--- config.mk ---
export PLATFORM = asap7
export DESIGN_NAME = writeback_regfile
export DESIGN_NICKNAME = d
export VERILOG_FILES = /design/src/rtl/writeback_regfile.sv
export SDC_FILE = /design/constraint.sdc
export NUM_CORES = 2
export LEC_CHECK = 0
export BUFFER_PORTS_ARGS = -buffer_cell BUFx3_ASAP7_75t_R
export CAP_MARGIN = 5
export CORE_MARGIN = 1
export CORE_UTILIZATION = 65
export CORNER = TC
export CTS_CLUSTER_DIAMETER = 30
export DETAILED_ROUTE_END_ITERATION = 16
export PLACE_DENSITY = 0.86
export SETUP_SLACK_MARGIN = 10.0
export SLEW_MARGIN = 20
export SYNTH_ARGS = -nofsm -noshare
export SYNTH_HDL_FRONTEND = slang
export SYNTH_SLANG_ARGS = --single-unit
--- constraint.sdc ---
# times in ps, capacitances in fF
create_clock -name clock -period 1700 [get_ports clock]
set_clock_uncertainty 20 [all_clocks]
set_input_delay 510 -clock clock [delete_from_list [all_inputs] [get_ports clock]]
set_output_delay 510 -clock clock [all_outputs]
set_load 0.5 [all_outputs]
--- src/rtl/writeback_regfile.sv ---
// Y86-64 writeback stage: W pipeline register, 15-entry register file with
// two write ports (E, M), two combinational read ports, and the sticky halt flag.
module writeback_regfile #(
    parameter int WIDTH = 64,
    parameter int NREG  = 15
) (
    input  logic             clock,
    input  logic             reset,
    input  logic [3:0]       m_stat,
    input  logic [3:0]       m_icode,
    input  logic [3:0]       m_dstE,
    input  logic [3:0]       m_dstM,
    input  logic [WIDTH-1:0] m_valE,
    input  logic [WIDTH-1:0] m_valM,
    input  logic             W_stall,
    input  logic             W_bubble,
    input  logic [3:0]       srcA,
    input  logic [3:0]       srcB,
    output logic [WIDTH-1:0] rvalA,
    output logic [WIDTH-1:0] rvalB,
    output logic [3:0]       W_icode,
    output logic [3:0]       W_dstE,
    output logic [3:0]       W_dstM,
    output logic [WIDTH-1:0] W_valE,
    output logic [WIDTH-1:0] W_valM,
    output logic [3:0]       stat,
    output logic             halted
);
    localparam logic [3:0] RNONE    = 4'hF;
    localparam logic [3:0] STAT_AOK = 4'd1;
    localparam logic [3:0] I_NOP    = 4'd1;

    logic [WIDTH-1:0] r_regs [NREG];
    logic [3:0]       r_W_stat;
    logic [3:0]       r_W_icode;
    logic [3:0]       r_W_dstE;
    logic [3:0]       r_W_dstM;
    logic [WIDTH-1:0] r_W_valE;
    logic [WIDTH-1:0] r_W_valM;
    logic             r_halted;

    logic w_ok;
    assign w_ok = (r_W_stat == STAT_AOK);

    always_ff @(posedge clock) begin
        if (reset) begin
            for (int i = 0; i < NREG; i++) r_regs[i] <= '0;
            r_W_stat  <= STAT_AOK;
            r_W_icode <= I_NOP;
            r_W_dstE  <= RNONE;
            r_W_dstM  <= RNONE;
            r_W_valE  <= '0;
            r_W_valM  <= '0;
            r_halted  <= 1'b0;
        end else if (!r_halted) begin
            if (!w_ok) begin
                // Faulting entry stays in W so stat keeps reporting its code.
                r_halted <= 1'b1;
            end else begin
                // Port M is assigned last so it wins when both target one register.
                if (r_W_dstE != RNONE) r_regs[r_W_dstE] <= r_W_valE;
                if (r_W_dstM != RNONE) r_regs[r_W_dstM] <= r_W_valM;
                if (!W_stall) begin
                    if (W_bubble) begin
                        r_W_stat  <= STAT_AOK;
                        r_W_icode <= I_NOP;
                        r_W_dstE  <= RNONE;
                        r_W_dstM  <= RNONE;
                        r_W_valE  <= '0;
                        r_W_valM  <= '0;
                    end else begin
                        r_W_stat  <= m_stat;
                        r_W_icode <= m_icode;
                        r_W_dstE  <= m_dstE;
                        r_W_dstM  <= m_dstM;
                        r_W_valE  <= m_valE;
                        r_W_valM  <= m_valM;
                    end
                end
            end
        end
    end

    // Reads see array state only; same-cycle writes are covered by decode forwarding.
    assign rvalA   = (srcA == RNONE) ? '0 : r_regs[srcA];
    assign rvalB   = (srcB == RNONE) ? '0 : r_regs[srcB];
    assign W_icode = r_W_icode;
    assign W_dstE  = r_W_dstE;
    assign W_dstM  = r_W_dstM;
    assign W_valE  = r_W_valE;
    assign W_valM  = r_W_valM;
    assign stat    = r_W_stat;
    assign halted  = r_halted;
endmodule

# ---- After elaboration in Yosys (flattened, before gate mapping)
# Memory sizes are Yosys's and may differ from the RTL's.
# Index checks and enable logic that the tools add are counted.
dict set report word_totals {
  ff_bits 145
  mem_bits_rw 960
  input_bits 156
  out_inout_bits 273
  word_cells 46
  n_memories 1
}
# memory depth word_bits rd rd_ports_with_merged_regs write_ports line
set memory_table {}
lappend memory_table {r_regs 15 64 2 0 15 33} ;# logic [WIDTH-1:0] r_regs [NREG];
dict set report op_classes {
  n_eq_ne 5
  n_mux 28
  n_bitwise 2
  reduce_logical 3
}
# op n
set ops {}
lappend ops {{two-way mux 64 bit} 6}
lappend ops {{OR reduction 64 bit} 2}
lappend ops {{two-way mux 4 bit} 6}
lappend ops {{two-way mux 1 bit} 16}
lappend ops {{== test 4 bit (second input constant)} 2}
lappend ops {{!= test 4 bit (second input constant)} 2}
lappend ops {{== test 4 x 1 -> 1 bit (second input constant)} 1}
lappend ops {{AND reduction 3 bit} 1}
lappend ops {{inverter 1 bit} 2}

# ---- Longest topological paths before layout
dict set report depth {
  ltp_word 8
  ltp_mapped 10
  depth_no_buf 5
}

# ---- Least setup slack after synthesis
# Ideal clock, no wire load.
dict set report synth_path {
  path_type {input-to-output}
  startpoint {input srcB[0]}
  endpoint {output rvalB[55]}
  arrival_time_ps 735.9
  t_required_ps 1170.0
  setup_slack_ps 434.1
  path_stages 8
  path_buffers 3
  path_cell_list {BUFx2 -> INVx2 -> BUFx2 -> BUFx2 -> OA211x2 -> OR3x1 -> OA211x2 -> AO21x1}
}
dict set report synth_between {
  elab_chain_cells 2
  word_cells_on_any_way 3
  cone_classes {eq/ne (1); mux (1); memory (1)}
}
# item line
set synth_lines {}
lappend synth_lines {{start: declaration} 18} ;# input logic [3:0] srcB,
lappend synth_lines {{memory read (15 x 64 bit) or == test 4 bit (tied branches)} n/a}
lappend synth_lines {{two-way mux 64 bit (*)} 86} ;# assign rvalB = (srcB == RNONE) ? '0 : r_regs[srcB];
lappend synth_lines {{end: declaration} 20} ;# output logic [WIDTH-1:0] rvalB,
# Mark *: on every way between the ends. The rest lies on a longest branch, timed or not.

# ---- Worst setup path in the final report
dict set report layout_path {
  startpoint {input srcA[1]}
  endpoint {output rvalA[41]}
}
dict set report layout_between {
  elab_chain_cells 2
  word_cells_on_any_way 3
  cone_classes {eq/ne (1); mux (1); memory (1)}
}
# item line
set layout_lines {}
lappend layout_lines {{start: declaration} 17} ;# input logic [3:0] srcA,
lappend layout_lines {{memory read (15 x 64 bit) or == test 4 bit (tied branches)} n/a}
lappend layout_lines {{two-way mux 64 bit (*)} 85} ;# assign rvalA = (srcA == RNONE) ? '0 : r_regs[srcA];
lappend layout_lines {{end: declaration} 19} ;# output logic [WIDTH-1:0] rvalA,
# Marks and branches as above.

==> impl_metrics.py <==
metrics = {
    "yosys": {
        "ys_types": 42,
        "synth_cells": 9223,
        "synth_ff_type": "DFFHQNx1",
        "avgSynthCellArea_um2": 0.118,
        "synthArstFlopShare_pct": 0,
        "ys_ff_latch": 1105,
        "ys_seq_area_share_pct": 29.7,
        "synth_area_um2": 1090,
        "netlist_top_cells_count": "OA211x2, DFFHQNx1, OR3x1",
        "yosysMostFrequentCell": "OA211x2",
        "synth_nets": 9379,
        "yosysTopAreaCell": "DFFHQNx1",
        "yosys_warnings": 2,
        "synth_top_area_share_pct": 29.7,
        "synth_area_leaders": "DFFHQNx1, OA211x2, OR3x1",
    },
    "cells_and_area": {
        "diodes": 0,
        "fin_nets": 8874,
        "instances_no_fill": 9142,
        "fillCellCount": 8282,
        "syn2layout_area_growth_pct": 0.646,
        "multiInputGateArea_um2": 640,
        "layout-drive-gt1-share_pct": 33.7,
        "final_area_um2": 1090,
        "regArea_um2": 322,
    },
    "floorplan": {
        "fp.coreArea_um2": 1660,
        "num_io_pins": 429,
        "die_h_um": 42.9,
        "dieWidth_um": 42.9,
        "rows": 151,
        "die_area_um2": 1840,
        "initial_core_util_pct": 65.2,
    },
    "detailed_routing": {
        "routed_via_density": 10.6,
        "drtAntennaViolNets": 0,
        "route.detailed.drc": 0,
        "drt_first_pass_iters": 6,
        "wire_per_inst_um": 4.13,
        "finalWirelength_mm": 37.7,
        "drt_iter0_drc": 3623,
        "num_vias": 97124,
    },
    "power": {
        "powerDensity_nw_per_um2": 1620,
        "max-vdd-ir-drop_uv": 1040,
        "power.leakage_nw": 1030,
    },
    "setup_path": {
        "worstSetupEndpointType": "primary output",
        "reg2reg_depth": 7,
        "crit_arrival_ps": 1029,
        "start_kind": "input pin",
        "reg2reg_to": "r_regs[14][40]$_DFFE_PP_",
        "cp.required_ps": 1170,
        "setup.worst_path.class": "input pin to primary output",
        "cp_max_fo": 87,
        "timing.rr.start": "stat[1]$_SDFFE_PP0P_",
        "crit_end": "rvalA[41]",
        "reg2reg_slack_ps": 1008,
        "startpoint": "srcA[1]",
    },
    "clocking": {
        "clock_sinks": 1105,
        "clk_latency_ps": 120,
        "htree_levels": 2,
        "cts_resized": 0,
        "cts_setup_buffers": 0,
        "cts_tree": "built",
        "cts_buffers": 59,
        "ctsRootBufferMaster": "BUFx8",
        "hold_buffers": 0,
        "clkTransAtPathRegs_ps": 18,
        "clock_path_buffers": 3,
    },
    "global_route": {
        "grt_pass1_vias": 82881,
        "grt_use_total_pct": 23.2,
        "grt.overflow.total": 0,
        "grt_pass1_wl_mm": 52.4,
        "grt_max_degree": 170,
    },
    "sta": {
        "grt_setup_unrepaired": "false",
        "worst_slack_ps": 141,
        "min_period_over_period_pct": 91.7,
        "finalHoldWorstSlack_ps": 35.8,
        "setup_viol": 0,
        "fmax_ghz": 0.641,
        "relSlewSlack_pct": -17.4,
        "hold_viol_final": 0,
        "worst_pin_slew_ps": 376,
        "period_minus_slack_ps": 1559,
        "slew_viol_final": 145,
        "tns_ps": 0,
    },
    "placement": {
        "dp_hpwl_mm": 21.3,
        "postPlaceCellArea_um2": 1060,
        "place_ws_ps": 160,
        "gp_congestion": 0.626,
        "dpl.cell_count": 9018,
        "port_buffers": 428,
    },
    "outcome": {
        "outcome": "finished with violations",
        "violations": "slew limit",
    },
    "job": {
        "cap_violations": 0,
    },
    "min_path": {
        "hold_path_class": "flop to flop",
    },
}
-- kinds of logic after synthesis --
| logic type | count (synthesis) | share of synthesized area, % |
|---|---|---|
| compound gates | 3604 | 37.7 |
| simple gates | 2614 | 21.3 |
| buf+inv | 1900 | 11.3 |
| flops | 1105 | 29.7 |
-- registers in the layout (all words and copies together) (netlist names) --
name and flops:
halted 1, W_icode 4, W_dstM 4, stat 4
W_valM 64, W_dstE 4, r_regs 960, W_valE 64
-- cells in the final DEF (no fill, tap or decap), types with 2 or more instances in the layout --
cell / count
OA222x2: 28
OR4x1: 5
AND4x2: 3
OR2x2: 130
AO21x1: 778
OAI21x1: 101
INVx5: 5
OR3x1: 1037
BUFx24: 16
INVx1: 724
OA21x2: 259
BUFx10: 15
NOR2x1: 265
BUFx6f: 40
OA211x2: 1154
BUFx3: 537
AND2x2: 534
OA33x2: 36
AND5x2: 6
AND3x1: 133
NAND2x1: 472
BUFx8: 6
BUFx2: 5
AO32x1: 127
AOI21x1: 737
AOI211x1: 65
INVx3: 13
AO221x1: 63
NOR2x2: 2
BUFx16f: 57
DFFHQNx1: 1105
AND4x1: 8
BUFx12: 4
NAND2x2: 12
OA22x2: 63
BUFx4f: 7
OAI22x1: 64
AO22x1: 64
AOI22x1: 63
INVx2: 6
-- final cells by class --
cell class              count  area share [%]
flip-flops and latches   1105            29.5
multi-input cells        6218            58.6
inverters                 733            2.96
repair buffers            601            5.50
clock buffers              89            2.26
clock inverters            18           0.156
well taps                 378            1.01
-- power breakdown --
group	internal, W	leakage [nW]	switching [W]	total, W
combinational	0.000148	746	0.000185	0.000334
sequential	0.000793	242	0.0000372	0.000830
clock	0.000311	40.2	0.000291	0.000602
total	0.00125	1030	0.000513	0.00177
-- critical path: stages --
cell and delay, ps:
BUFx10 30, BUFx24 51, BUFx6f 77, OA211x2 96
OR3x1 35, AO32x1 36, BUFx3 21
-- per-stage QoR --
step / utilization (%) / power (W)
after floorplan: - / 0.00111
after global placement: 63.7 / 0.00117
after detailed placement: 63.7 / 0.00118
after CTS: 65.3 / 0.00174
after global routing: 65.6 / 0.00178
final: 65.6 / 0.00177
-- worst min-delay path by stage --
stage                     cells after the start                  endpoint  slack (ps)                      from
final                                         1  r_regs[11][53]$_DFFE_PP_          36  r_regs[11][53]$_DFFE_PP_
after global placement                        1  r_regs[13][25]$_DFFE_PP_          35  r_regs[13][25]$_DFFE_PP_
after detailed placement                      1  r_regs[13][17]$_DFFE_PP_          36  r_regs[13][17]$_DFFE_PP_
after global routing                          1  r_regs[11][53]$_DFFE_PP_          37  r_regs[11][53]$_DFFE_PP_
after floorplan                               1  r_regs[13][63]$_DFFE_PP_          33  r_regs[13][63]$_DFFE_PP_
after CTS                                     1  r_regs[13][17]$_DFFE_PP_          36  r_regs[13][17]$_DFFE_PP_
-- metal layers --
| layer | vias up | track usage, % | routed length, um |
|---|---|---|---|
| M1 | 31681 | - | - |
| M2 | 49213 | 48.9 | 9380 |
| M3 | 13872 | 43.9 | 16600 |
| M4 | 2143 | 14.5 | 9410 |
| M5 | 212 | 6.61 | 1920 |
| M6 | 3 | 1.13 | 369 |
| M7 | - | 0.0329 | 6 |
(Power assumes the default switching activity.)
